**src/rtl/fetch_queue.sv**
```systemverilog
// fetch_queue: fetches aligned instruction pairs into a 16-bit FIFO.
// Define FETCHQ_BYPASS_EN to show an empty-queue response same cycle.
module fetch_queue #(
  parameter int DEPTH = 8,
  parameter int PC_W  = 16
) (
  input  logic                   clk,
  input  logic                   rst_n,
  output logic                   imem_req,
  output logic [PC_W-1:0]        imem_addr,
  input  logic                   imem_gnt,
  input  logic                   imem_rvalid,
  input  logic [31:0]            imem_rdata,
  input  logic                   redirect_valid,
  input  logic [PC_W-1:0]        redirect_pc,
  input  logic                   isstall,
  input  logic                   issingleinstr,
  output logic [15:0]            instr1_o,
  output logic [15:0]            instr2_o,
  output logic [$clog2(DEPTH):0] count_o
);

  localparam int AW = $clog2(DEPTH);
  localparam int CW = AW + 1;

  typedef enum logic [1:0] {
    S_IDLE,
    S_REQ,
    S_WAIT
  } state_t;

  state_t          r_state;
  state_t          w_state_nx;
  logic [15:0]     r_mem [DEPTH];
  logic [AW-1:0]   r_head;
  logic [AW-1:0]   r_tail;
  logic [CW-1:0]   r_count;
  logic [PC_W-1:0] r_pc;
  logic            r_skip;
  logic            r_drop;

  logic            w_rsp;
  logic            w_push;
  logic            w_byp;
  logic            w_space;
  logic [1:0]      w_nin;
  logic [1:0]      w_want;
  logic [1:0]      w_pop;
  logic [1:0]      w_qpop;
  logic [1:0]      w_wr_n;
  logic [15:0]     w_in0;
  logic [15:0]     w_in1;
  logic [15:0]     w_wr0;
  logic [CW-1:0]   w_avail;
  logic [CW:0]     w_after;
  logic [AW-1:0]   w_head1;
  logic [AW-1:0]   w_tail1;

  assign w_rsp  = (r_state == S_WAIT) && imem_rvalid && !r_drop;
  assign w_push = w_rsp && !redirect_valid;
  assign w_nin  = r_skip ? 2'd1 : 2'd2;
  assign w_in0  = r_skip ? imem_rdata[31:16] : imem_rdata[15:0];
  assign w_in1  = imem_rdata[31:16];

`ifdef FETCHQ_BYPASS_EN
  assign w_byp = w_push && (r_count == '0);
`else
  assign w_byp = 1'b0;
`endif

  assign w_want = isstall ? 2'd0 :
                  (issingleinstr ? 2'd1 : 2'd2);

  // During bypass the pop is taken from the incoming pair itself
  assign w_avail = w_byp ? CW'(w_nin) : r_count;
  assign w_pop   = (w_avail < CW'(w_want)) ?
                   w_avail[1:0] : w_want;
  assign w_qpop  = w_byp ? 2'd0 : w_pop;
  assign w_wr0   = (w_byp && w_pop != 2'd0) ? w_in1 : w_in0;

  always_comb begin
    w_wr_n = 2'd0;
    if (w_push) begin
      if (w_byp) w_wr_n = w_nin - w_pop;
      else       w_wr_n = w_nin;
    end
  end

  assign w_head1 = r_head + 1'b1;
  assign w_tail1 = r_tail + 1'b1;

  // Reserve room for a whole pair before asking for it
  assign w_after = {1'b0, r_count} - (CW+1)'(w_pop)
                 + (CW+1)'(2);
  assign w_space = w_after <= (CW+1)'(DEPTH);

  always_comb begin
    instr1_o = 16'h0;
    instr2_o = 16'h0;
    if (w_byp) begin
      instr1_o = w_in0;
      instr2_o = r_skip ? 16'h0 : w_in1;
    end else begin
      if (r_count >= CW'(1)) instr1_o = r_mem[r_head];
      if (r_count >= CW'(2)) instr2_o = r_mem[w_head1];
    end
  end

  assign count_o   = r_count;
  assign imem_addr = r_pc;

  always_comb begin
    w_state_nx = r_state;
    imem_req   = 1'b0;
    case (r_state)
      S_IDLE: begin
        if (!redirect_valid && w_space)
          w_state_nx = S_REQ;
      end
      S_REQ: begin
        imem_req = !redirect_valid;
        if (redirect_valid)
          w_state_nx = S_IDLE;
        else if (imem_gnt)
          w_state_nx = S_WAIT;
      end
      S_WAIT: begin
        if (imem_rvalid)
          w_state_nx = S_IDLE;
      end
      default: w_state_nx = S_IDLE;
    endcase
  end

  always_ff @(posedge clk or negedge rst_n) begin
    if (!rst_n) begin
      r_state <= S_IDLE;
      r_head  <= '0;
      r_tail  <= '0;
      r_count <= '0;
      r_pc    <= '0;
      r_skip  <= 1'b0;
      r_drop  <= 1'b0;
    end else begin
      r_state <= w_state_nx;
      if (redirect_valid) begin
        r_head  <= '0;
        r_tail  <= '0;
        r_count <= '0;
        r_pc    <= {redirect_pc[PC_W-1:1], 1'b0};
        r_skip  <= redirect_pc[0];
        r_drop  <= (r_state == S_WAIT) && !imem_rvalid;
      end else begin
        r_head  <= r_head + AW'(w_qpop);
        r_tail  <= r_tail + AW'(w_wr_n);
        r_count <= r_count - CW'(w_qpop) + CW'(w_wr_n);
        if (imem_req && imem_gnt)
          r_pc <= r_pc + PC_W'(2);
        if (w_push)
          r_skip <= 1'b0;
        if (r_state == S_WAIT && imem_rvalid)
          r_drop <= 1'b0;
      end
    end
  end

  always_ff @(posedge clk) begin
    if (w_wr_n != 2'd0)
      r_mem[r_tail] <= w_wr0;
    if (w_wr_n == 2'd2)
      r_mem[w_tail1] <= w_in1;
  end

endmodule

```
**config.mk**
```make
export PLATFORM = ihp-sg13g2
export DESIGN_NAME = fetch_queue
export DESIGN_NICKNAME = d
export VERILOG_FILES = /design/src/rtl/fetch_queue.sv
export SDC_FILE = /design/constraint.sdc
export NUM_CORES = 1
export LEC_CHECK = 0
export BUFFER_PORTS_ARGS = -buffer_cell sg13g2_buf_2
export CORE_ASPECT_RATIO = 0.8
export CORE_UTILIZATION = 55
export CTS_CLUSTER_SIZE = 6
export DETAILED_ROUTE_END_ITERATION = 8
export PLACE_DENSITY = 0.8
export REMOVE_ABC_BUFFERS = 1
export SLEW_MARGIN = 20
export SYNTH_ARGS = -nofsm -noshare
export SYNTH_HDL_FRONTEND = slang
export SYNTH_SLANG_ARGS = --single-unit
```
**constraint.sdc**
```tcl
create_clock -name clk -period 1.4 [get_ports clk]
set_input_delay 0.07 -clock clk [delete_from_list [all_inputs] [get_ports clk]]
set_output_delay 0.07 -clock clk [all_outputs]
set_load 0.05 [all_outputs]
```
==> results of run 1 <==
-- Yosys cell counts --
library cell | count | area [um^2]
buf_4 | 9 | 131
and4_1 | 1 | 14.5
buf_1 | 118 | 856
a21o_1 | 9 | 114
nor4_2 | 3 | 65.3
nand2_1 | 136 | 987
xnor2_1 | 13 | 189
nor2b_1 | 35 | 318
and2_1 | 8 | 72.6
or3_1 | 3 | 38.1
nand3_1 | 28 | 254
dfrbpq_1 | 157 | 7690
a221oi_1 | 44 | 639
nor3_2 | 1 | 16.3
nand2b_1 | 63 | 572
or2_1 | 12 | 109
mux4_1 | 42 | 1600
mux2_1 | 70 | 1270
tielo | 1 | 7.26
a21oi_1 | 157 | 1420
and3_1 | 1 | 12.7
nor4_1 | 8 | 87.1
nor3_1 | 20 | 181
nor2_2 | 3 | 32.7
nand3b_1 | 3 | 38.1
nand4_1 | 3 | 32.7
tiehi | 1 | 7.26
a22oi_1 | 72 | 781
or4_1 | 2 | 29.0
buf_2 | 28 | 254
inv_1 | 86 | 468
xor2_1 | 12 | 174
nor2_1 | 129 | 936
o21ai_1 | 121 | 1100
-- what timing repair did --
item / CTS / global route
hold buffers: 52 / 0
pin swaps: 7 / 77
endpoints found under the hold margin: 66 / 0
setup buffers: 6 / 63
gates resized for setup: 204 / 224
setup endpoints to repair: 121 / 148
-- sequential cells by signal, indices dropped and copies added, names as in the netlist --
register / flops
r_mem: 128
imem_addr: 15
count_o: 4
r_head: 3
r_tail: 3
r_state: 2
r_drop: 1
r_skip: 1
-- logic make-up (layout without fill, tap and decap cells) --
family                 Yosys count  in the layout
other                            2            129
buffers and inverters          241            589
multiplexers                   112            112
XOR/XNOR                        25             25
AND/OR/NAND/NOR                459            459
flip-flops                     157            157
AO/OA/AOI/OAI                  403            403
-- how the worst max path moves through the flow --
stage	slack (ps)	endpoint	startpoint
2_1_floorplan	-2890	r_mem[7][2]$_DFFE_PP_	r_tail[0]$_DFF_PN0_
3_3_place_gp	-100	r_mem[3][14]$_DFFE_PP_	r_state[0]$_DFFE_PN0P_
3_5_place_dp	-160	r_mem[3][1]$_DFFE_PP_	r_state[0]$_DFFE_PN0P_
4_1_cts	-70	instr1_o[2]	r_head[1]$_DFF_PN0_
5_1_grt	-220	instr1_o[1]	r_head[1]$_DFF_PN0_
6_report	-200	instr1_o[13]	r_head[1]$_DFF_PN0_
-- worst reg2reg max path: stages (launching register included) --
cell and delay [ps]:
dfrbpq_1 170, nand3b_1 100, buf_4 110, or3_1 230, nor3_2 160, buf_2 150
buf_8 100, buf_8 70, mux2_1 160, a221oi_1 170
-- metrics by stage --
stage	cell area (um^2)	hold WS [ps]	cells	utilization [%]	TNS, ps
2_1_floorplan	20200	126	1371	-	-323340
3_3_place_gp	23300	235	1705	63.4	-2960
3_5_place_dp	23300	240	1705	63.4	-6000
4_1_cts	26900	6.85	1815	73.4	-1110
5_1_grt	29100	43.8	1874	79.4	-12190
6_report	29100	30.7	1874	79.4	-8160
-- per-layer routing --
metal	vias to the layer above	wire [um]	track usage [%]
Metal1	5882	-	-
Metal2	6440	31000	34.7
Metal3	1226	26000	20.8
Metal4	27	9170	0.991
Metal5	-	214	0
-- power by group through the flow --
stage	combinational, mW	clock, mW	sequential (mW)
CTS	4.16	4.99	6.29
floorplan	1.96	0	6.64
detailed placement	3.13	0	6.33
global route	4.87	5.24	6.31
global placement	3.07	0	6.32
finish	4.67	5.07	6.30
-- cell type report --
cell class / count / area, um^2
Multi-Input combinational cell: 999 / 11700
Sequential cell: 157 / 7700
Fill cell: 1191 / 7560
Timing Repair Buffer: 451 / 6760
Clock buffer: 49 / 1500
Tie cell: 129 / 936
Inverter: 86 / 468
Clock inverter: 3 / 16.3
==> run summary, run 1 <==
Status: finished, violations left
Failing checks: fanout limit, setup timing
Root Driver: buf_8
Logic pwr share: 29.1%
Nets@finish: 1928
PnR worst setup slack: -200 ps
Power Total: 16.0 mW
Headroom to the max-slew limit: 88.8%
Psw: 4.24 mW
Core area: 0.0367 mm^2
Worst Path Arrival: 1530 ps
Crit Path Max Fanout: 8
Ports: 108
Hold Path Stages: 5
# setup viols final: 124
Worst slack, placed: -156 ps
Drt via density: 7.24
WP depth: 9
Crit path max-delay family: buffers and inverters
Vias in the first global route: 11500
Synthesized-area fraction occupied by and/or/nand/nor cells: 18.5%
Max Buffers Root-to-Sink: 3
Initial antenna violation count: 0
Synthesis-stage register bit count: 157
Die footprint: 0.0521 mm^2
Critical Path, Cell by Cell: buf_8, buf_1, buf_8, buf_8, nor2b_1, a21oi_1, mux4_1, nor2_2, buf_8
Hold path endpoint: r_mem[2][0]$_DFFE_PP_
GRT Util Overall: 13.7%
Lkg Pwr: 810 nW
Min-delay src: imem_rdata[16]
Unrepaired setup endpoints after global routing: true
Initial Util: 55.9%
GPL Wtd Cong: 0.489
Tcrit/Tclk final: 114%
Routed len/inst: 35.4 um
FF-to-FF Start: r_state[0]$_DFFE_PN0P_
Worst Path Buf+Inv: 5
Final hold violation count: 0
Hpwl dp: 38600 um
Xor/xnor share of the synthesized area: 1.77%
Die height: 208 um
FP Rows: 45
CP startpoint kind: flop
Clk sink count: 157
CP required: 1330 ps
Critical path's largest stage delay: 240 ps
Antenna Nets Post-Route: 0
P per Cell Area: 551 mW/mm^2
Yosys warns: 1
Clock power share: 31.6%
GRT Residual Overflow: 0
Worst reg2reg path depth: 9
Largest net degree at the start of global routing: 17
IO buf count: 106
Syn Area/Cell: 14.7 um^2
Post-Syn Instances: 1399
Clk_skew: 22.9 ps
Maxcap violations: 0
Crit end category: output pin
Skew-Pair Late Insertion Delay: 390 ps
Synth Cell Area: 0.0205 mm^2
R2R Setup Slk: -160 ps
Routed wire length: 66400 um
Sequential area share after synthesis: 37.5%
CTS tree: done
Crit path time final: 1600 ps
Via count: 13600
Least-Margin Pin Slew: 282 ps
DRT Pass-1 Iters: 5
Most frequent cells in the layout: 153 x dfrbpq_1, 138 x buf_8, 128 x tiehi, 127 x nand2_1, 124 x buf_1
Layout overhead on the synthesized area: 41.9%
Register share of total power: 39.3%
Worst Setup Path Type: reg2out
Max-fanout violation count: 1
Die X: 251 um
Compound-cell area share of the yosys netlist: 19.8%
Clk pin slew, worst setup/hold paths: 30 ps
Largest family of logic cells by synthesized area: compound AO/OA/AOI/OAI gates
Peak VDD IR: 11400 uV
CTS HTree Levels: 5
Sw frac: 26.4%
Synth unique cells: 34
First-pass GRT wire length: 83500 um
N_taps: 0
Slew Viols, Final: 0
Share of layout cells above drive strength 1: 24.9%
Ant diodes: 0
Type of the tightest min-delay check: in2reg
Power Internal: 11.8 mW
DR DRC count: 0
Commonest non-fill, non-tap cell in the layout: dfrbpq_1
CP max stage cell: mux4_1
Fmax: 0.625 GHz
CTS buffer count: 49
Post-synthesis mux area share: 14.0%
Critical Path Most Common Cell: buf_8
RR Endpoint: r_mem[4][10]$_DFFE_PP_
Initial DRC count: 1464
Power figures use the tool's default switching activity.
==> run 2: changes to the inputs <==
--- a/config.mk
+++ b/config.mk
@@ -6,12 +6,12 @@
 export NUM_CORES = 1
 export LEC_CHECK = 0
 export BUFFER_PORTS_ARGS = -buffer_cell sg13g2_buf_2
+export CAP_MARGIN = 20
 export CORE_ASPECT_RATIO = 0.8
-export CORE_UTILIZATION = 55
+export CORE_UTILIZATION = 60
 export CTS_CLUSTER_SIZE = 6
 export DETAILED_ROUTE_END_ITERATION = 8
-export PLACE_DENSITY = 0.8
-export REMOVE_ABC_BUFFERS = 1
+export PLACE_DENSITY = 0.83
 export SLEW_MARGIN = 20
 export SYNTH_ARGS = -nofsm -noshare
 export SYNTH_HDL_FRONTEND = slang
==> constraint.sdc (replaced) <==
create_clock -name clk -period 2 [get_ports clk]
set_input_delay 0.1 -clock clk [delete_from_list [all_inputs] [get_ports clk]]
set_output_delay 0.1 -clock clk [all_outputs]
set_load 0.05 [all_outputs]
==> run 2 against run 1 <==
Effect of this change: the flow finishes with violations (fanout limit); largest cell class unchanged; sequential share of layout area increased by 4.4 points; die area decreased by 7.1%; critical path type unchanged; hold slack improved by 13 ps; via count decreased by 11%; critical path depth decreased by 3; combinational power decreased by 51%; utilization decreased by 5.0 points; final area decreased by 14%; count of clock-buffer cells in the layout unchanged; total power decreased by 36%; sequential power decreased by 30%.
==> run summary, run 2 (same netlist as run 1, synthesis figures left out) <==
Status: finished, violations left
Failing checks: fanout limit
IO buf count: 106
Critical path's largest stage delay: 280 ps
FP Rows: 43
Metal2 Usage GRT: 36.7%
Slew Viols, Final: 0
Type of the tightest min-delay check: in2reg
Post-CTS Setup Bufs: 0
Worst Path Arrival: 1800 ps
CTS HTree Levels: 5
DRT Pass-1 Iters: 5
Reg with most FFs: r_mem
Peak VDD IR: 7400 uV
Sequential cell area: 0.00769 mm^2
DR WL Metal4: 4950 um
CP max stage cell: mux4_1
Via count: 12000
Hpwl dp: 39800 um
Finished Cell Area: 0.0250 mm^2
Grt Metal3 use: 22.9%
CTS tree: done
Crit Path Max Fanout: 8
Routed wire length: 55200 um
CTS buffer count: 49
Skew-Pair Late Insertion Delay: 380 ps
GRT Residual Overflow: 0
Root Driver: buf_8
Crit path time final: 1900 ps
Critical Path Most Common Cell: buf_2
Core area: 0.0335 mm^2
Share of layout cells above drive strength 1: 11.2%
Final hold violation count: 0
Ports: 108
Setup TNS after final layout: 0 ps
CP startpoint kind: flop
Die X: 242 um
Headroom to the max-slew limit: 79.8%
Vias in the first global route: 11400
# setup viols final: 0
Largest net degree at the start of global routing: 17
Drt via density: 6.79
Layout overhead on the synthesized area: 21.8%
Crit end category: output pin
Initial DRC count: 1083
CP required: 1900 ps
Routed len/inst: 31.1 um
Lkg Pwr: 703 nW
Metal2 WL: 26200 um
Max reg flops: 128
Multi-input gate area: 0.0111 mm^2
Antenna Nets Post-Route: 0
GR peak layer: Metal2
Maxcap violations: 0
P per Cell Area: 411 mW/mm^2
Unrepaired setup endpoints after global routing: false
Clk pin slew, worst setup/hold paths: 30 ps
GRT Util Overall: 14.9%
Commonest non-fill, non-tap cell in the layout: buf_1
Tcrit/Tclk final: 94.8%
Clk sink count: 157
Most frequent cells in the layout: 166 x buf_1, 157 x a21oi_1, 156 x dfrbpq_1, 136 x nand2_1, 136 x buf_2
Ant diodes: 0
Worst Setup Path Type: reg2out
Clk_skew: 8.86 ps
DR DRC count: 0
Nets@finish: 1828
Max Buffers Root-to-Sink: 3
GPL Wtd Cong: 0.506
Die height: 200 um
Least-Margin Pin Slew: 506 ps
Critical Path, Cell by Cell: buf_2, buf_1, a21oi_1, mux4_1, nor2_1, buf_2
WL Metal3: 23700 um
Initial Util: 61.1%
Metal4 Resource Use GR: 1.41%
Fmax: 0.527 GHz
N_taps: 0
Placed cell areas: 0.0227 mm^2
First-pass GRT wire length: 83200 um
Die footprint: 0.0484 mm^2
Layout filler cell count: 1482
Initial antenna violation count: 0
Max-fanout violation count: 1
==> run 2: changes by cell type in the layout (fill, tap and decap cells not counted), moves of 18 or more <==
cell	change
a21oi_1	+47
buf_8	-104
nor2_1	+39
a21oi_2	-47
buf_4	-27
buf_1	+42
buf_2	+18
nor2_2	-39
buf_16	-23
==> run 2: path summary, 6_finish.rpt <==
check	to	cells past startpoint	slack, ps	startpoint
hold reg to reg	r_mem[1][10]$_DFFE_PP_	2	310	r_mem[1][10]$_DFFE_PP_
min in group asynchronous	r_head[1]$_DFF_PN0_	2	340	rst_n
max in group asynchronous	imem_addr[12]$_DFFE_PN0P_	4	1050	rst_n
setup reg to reg	r_mem[6][10]$_DFFE_PP_	7	130	r_state[1]$_DFFE_PN0P_
hold / removal	r_mem[6][0]$_DFFE_PP_	3	40	imem_rdata[0]
setup / recovery	instr1_o[2]	6	100	r_head[1]$_DFF_PN0_
==> run 2: what timing repair did <==
action | CTS | global route
endpoints found under the setup margin | 7 | 21
gates resized for setup | 1 | 3
endpoints found under the hold margin | 49 | 0
hold buffers | 46 | 0
pin swaps | 0 | 0
==> run 2: area by class of cell <==
cell class | count | share of cell area [%]
Clock inverter | 3 | 0.0654
Multi-Input combinational cell | 999 | 44.5
Sequential cell | 157 | 30.8
Tie cell | 129 | 3.75
Inverter | 86 | 1.88
Timing Repair Buffer | 351 | 13.0
Clock buffer | 49 | 6.02
==> run 2: critical path: cells and delay by family (launching register included) <==
family / cells / cell delay, ps
buffers and inverters: 3 / 560
and+or+nand+nor: 1 / 140
AOI/OAI and AO/OA: 1 / 180
DFF: 1 / 250
muxes: 1 / 280
==> run 2: layer usage <==
layer,vias to the layer above,part of all wire (%)
Metal1,5676,-
Metal2,5553,48
Metal3,789,43
Metal4,30,9.0
Metal5,-,0.62
==> run 2: report_power, final <==
part           total (mW)  internal, mW  switching, mW
clock                3.52          2.38           1.15
sequential           4.42          4.34         0.0812
combinational        2.31         0.870           1.44
==> run 2: metrics by stage <==
step	worst slack [ps]	util [%]	cells	hold WS [ps]	total power [mW]
2_1_floorplan	491	-	1526	181	5.97
3_3_place_gp	325	67.6	1676	265	6.59
3_5_place_dp	244	67.6	1676	269	6.63
4_1_cts	5.86	74.4	1774	14.0	10.2
5_1_grt	13.4	74.4	1774	37.8	10.5
6_report	103	74.4	1774	43.6	10.3
==> run 3: changes to the inputs <==
--- a/config.mk
+++ b/config.mk
@@ -5,13 +5,13 @@
 export SDC_FILE = /design/constraint.sdc
 export NUM_CORES = 1
 export LEC_CHECK = 0
-export BUFFER_PORTS_ARGS = -buffer_cell sg13g2_buf_2
+export BUFFER_PORTS_ARGS = -buffer_cell sg13g2_buf_4
 export CAP_MARGIN = 20
 export CORE_ASPECT_RATIO = 0.8
 export CORE_UTILIZATION = 60
 export CTS_CLUSTER_SIZE = 6
 export DETAILED_ROUTE_END_ITERATION = 8
-export PLACE_DENSITY = 0.83
+export PLACE_DENSITY = 0.92
 export SLEW_MARGIN = 20
 export SYNTH_ARGS = -nofsm -noshare
 export SYNTH_HDL_FRONTEND = slang
==> run 3 against run 2 <==
Effect of this change: total power up 1.9%; largest power group unchanged; non-clock buffer count fell by 3; the flow still finishes with violations (fanout limit); critical path type unchanged; routed wire length rose by 7.7%.
==> run summary, run 3 (same netlist as run 1, synthesis figures left out) <==
Critical Path Most Common Cell: buf_1
Clk sink count: 157
CP max stage cell: dfrbpq_1
Commonest non-fill, non-tap cell in the layout: buf_1
Critical path's largest stage delay: 340 ps
Max Buffers Root-to-Sink: 3
IO buf count: 106
Clk pin slew, worst setup/hold paths: 30 ps
Status: finished, violations left
Metal4 Resource Use GR: 2.00%
Critical Path, Cell by Cell: buf_1, buf_1, mux4_1, nand2b_1, a21oi_1, buf_4
Routed len/inst: 33.5 um
CTS buffer count: 49
Routed wire length: 59400 um
Crit end category: output pin
Antenna Nets Post-Route: 0
Maxcap violations: 0
WL Metal3: 23800 um
Worst Path Arrival: 1810 ps
Crit Path Max Fanout: 8
Via count: 12900
Slew Viols, Final: 0
Drt via density: 7.26
Hpwl dp: 40200 um
Crit path max-delay family: buffers and inverters
Metal2 Usage GRT: 40.9%
Failing checks: fanout limit
GRT Util Overall: 16.1%
Layout overhead on the synthesized area: 24.6%
Die X: 242 um
Ant diodes: 0
Register share of total power: 42.3%
DR WL Metal4: 8120 um
Max-fanout violation count: 1
Least-Margin Pin Slew: 612 ps
Lkg Pwr: 721 nW
Most frequent cells in the layout: 164 x buf_1, 157 x a21oi_1, 156 x dfrbpq_1, 136 x nand2_1, 129 x nor2_1
Die height: 200 um
CP startpoint kind: flop
Grt Metal3 use: 23.5%
Peak VDD IR: 17000 uV
Root Driver: buf_8
GRT Residual Overflow: 0
GPL Wtd Cong: 0.496
DRT Pass-1 Iters: 5
P per Cell Area: 409 mW/mm^2
Setup TNS after final layout: 0 ps
Worst Setup Path Type: reg2out
Initial Util: 61.1%
Clk_skew: 7.58 ps
First-pass GRT wire length: 89700 um
Initial DRC count: 1605
N_taps: 0
Fmax: 0.523 GHz
Psw: 2.74 mW
Skew-Pair Late Insertion Delay: 380 ps
Nets@finish: 1825
Tcrit/Tclk final: 95.6%
Worst Path Buf+Inv: 3
Power Internal: 7.70 mW
Reg with most FFs: r_mem
Power Total: 10.4 mW
Logic pwr share: 24.0%
Crit path time final: 1910 ps
CTS HTree Levels: 5
Metal2 WL: 26900 um
Largest net degree at the start of global routing: 17
Core area: 0.0335 mm^2
Layout filler cell count: 1260
CP required: 1900 ps
CTS tree: done
Type of the tightest min-delay check: in2reg
DR DRC count: 0
# setup viols final: 0
Final hold violation count: 0
FP Rows: 43
Sw frac: 26.3%
Ports: 108
Unrepaired setup endpoints after global routing: false
Share of layout cells above drive strength 1: 10.8%
Die footprint: 0.0484 mm^2
Initial antenna violation count: 0
Max reg flops: 128
Clock power share: 33.7%
Vias in the first global route: 12100
GR peak layer: Metal2
Headroom to the max-slew limit: 75.6%
-- run 3: changes by cell type in the layout (fill, tap and decap cells not counted) --
cell           change
buf_2            -112
buf_4            +107
dlygate4sd3_1      +5
buf_1              -2
buf_8              -1
nor3_1             +1
nor3_2             -1
-- run 3: metal layers --
metal	share of wire, %	vias up
Metal3	40	1261
Metal5	0.88	-
Metal1	-	5670
Metal2	45	5862
Metal4	14	61
-- run 3: power by group through the flow --
stage	combinational [mW]	sequential, mW	clock (mW)
2_1_floorplan	1.50	4.47	0
3_3_place_gp	2.26	4.44	0
3_5_place_dp	2.32	4.45	0
4_1_cts	2.41	4.42	3.46
5_1_grt	2.62	4.43	3.64
6_report	2.51	4.42	3.52
-- run 3: metrics by stage --
| step | setup WS [ps] | std cells | utilization (%) | hold slack (ps) | area [um^2] |
|---|---|---|---|---|---|
| floorplan | 491 | 1526 | - | 181 | 21400 |
| global placement | 308 | 1667 | 69.0 | 264 | 23100 |
| detailed placement | 234 | 1667 | 69.0 | 266 | 23100 |
| CTS | 12.3 | 1770 | 76.0 | 8.73 | 25500 |
| global route | 0.597 | 1771 | 76.1 | 11.7 | 25500 |
| finish | 87.2 | 1771 | 76.1 | 32.6 | 25500 |
-- run 3: area by class of cell --
class / count / area [um^2] / share of cell area [%]
Multi-Input combinational cell: 999 / 11100 / 43.5
Sequential cell: 157 / 7690 / 30.1
Timing Repair Buffer: 348 / 3820 / 15.0
Clock buffer: 49 / 1500 / 5.89
Tie cell: 129 / 936 / 3.67
Inverter: 86 / 468 / 1.83
Clock inverter: 3 / 16.3 / 0.0639
-- run 3: worst paths after layout --
check                                        from                endpoint  slack, ps  cells after the start
min in group asynchronous                   rst_n     r_head[0]$_DFF_PN0_        320                      2
max reg2reg                r_state[1]$_DFFE_PN0P_  r_mem[6][13]$_DFFE_PP_         90                      8
min                                imem_rdata[27]  r_mem[7][11]$_DFFE_PP_         30                      4
max                           r_head[2]$_DFF_PN0_             instr2_o[0]         90                      6
max in group asynchronous                   rst_n     r_tail[1]$_DFF_PN0_       1100                      4
min reg2reg                r_mem[1][14]$_DFFE_PP_  r_mem[1][14]$_DFFE_PP_        310                      2
-- run 3: what timing repair did --
item	in CTS	in global routing
setup endpoints to repair	0	25
gates resized for setup	0	8
endpoints found under the hold margin	59	0
setup buffers	0	1
hold buffers	51	0
-- run 3: worst min-delay path, delay by kind of cell --
kind / cells / cell delay, ps
AOI/OAI and AO/OA: 3 / 210
buffers and inverters: 1 / 60
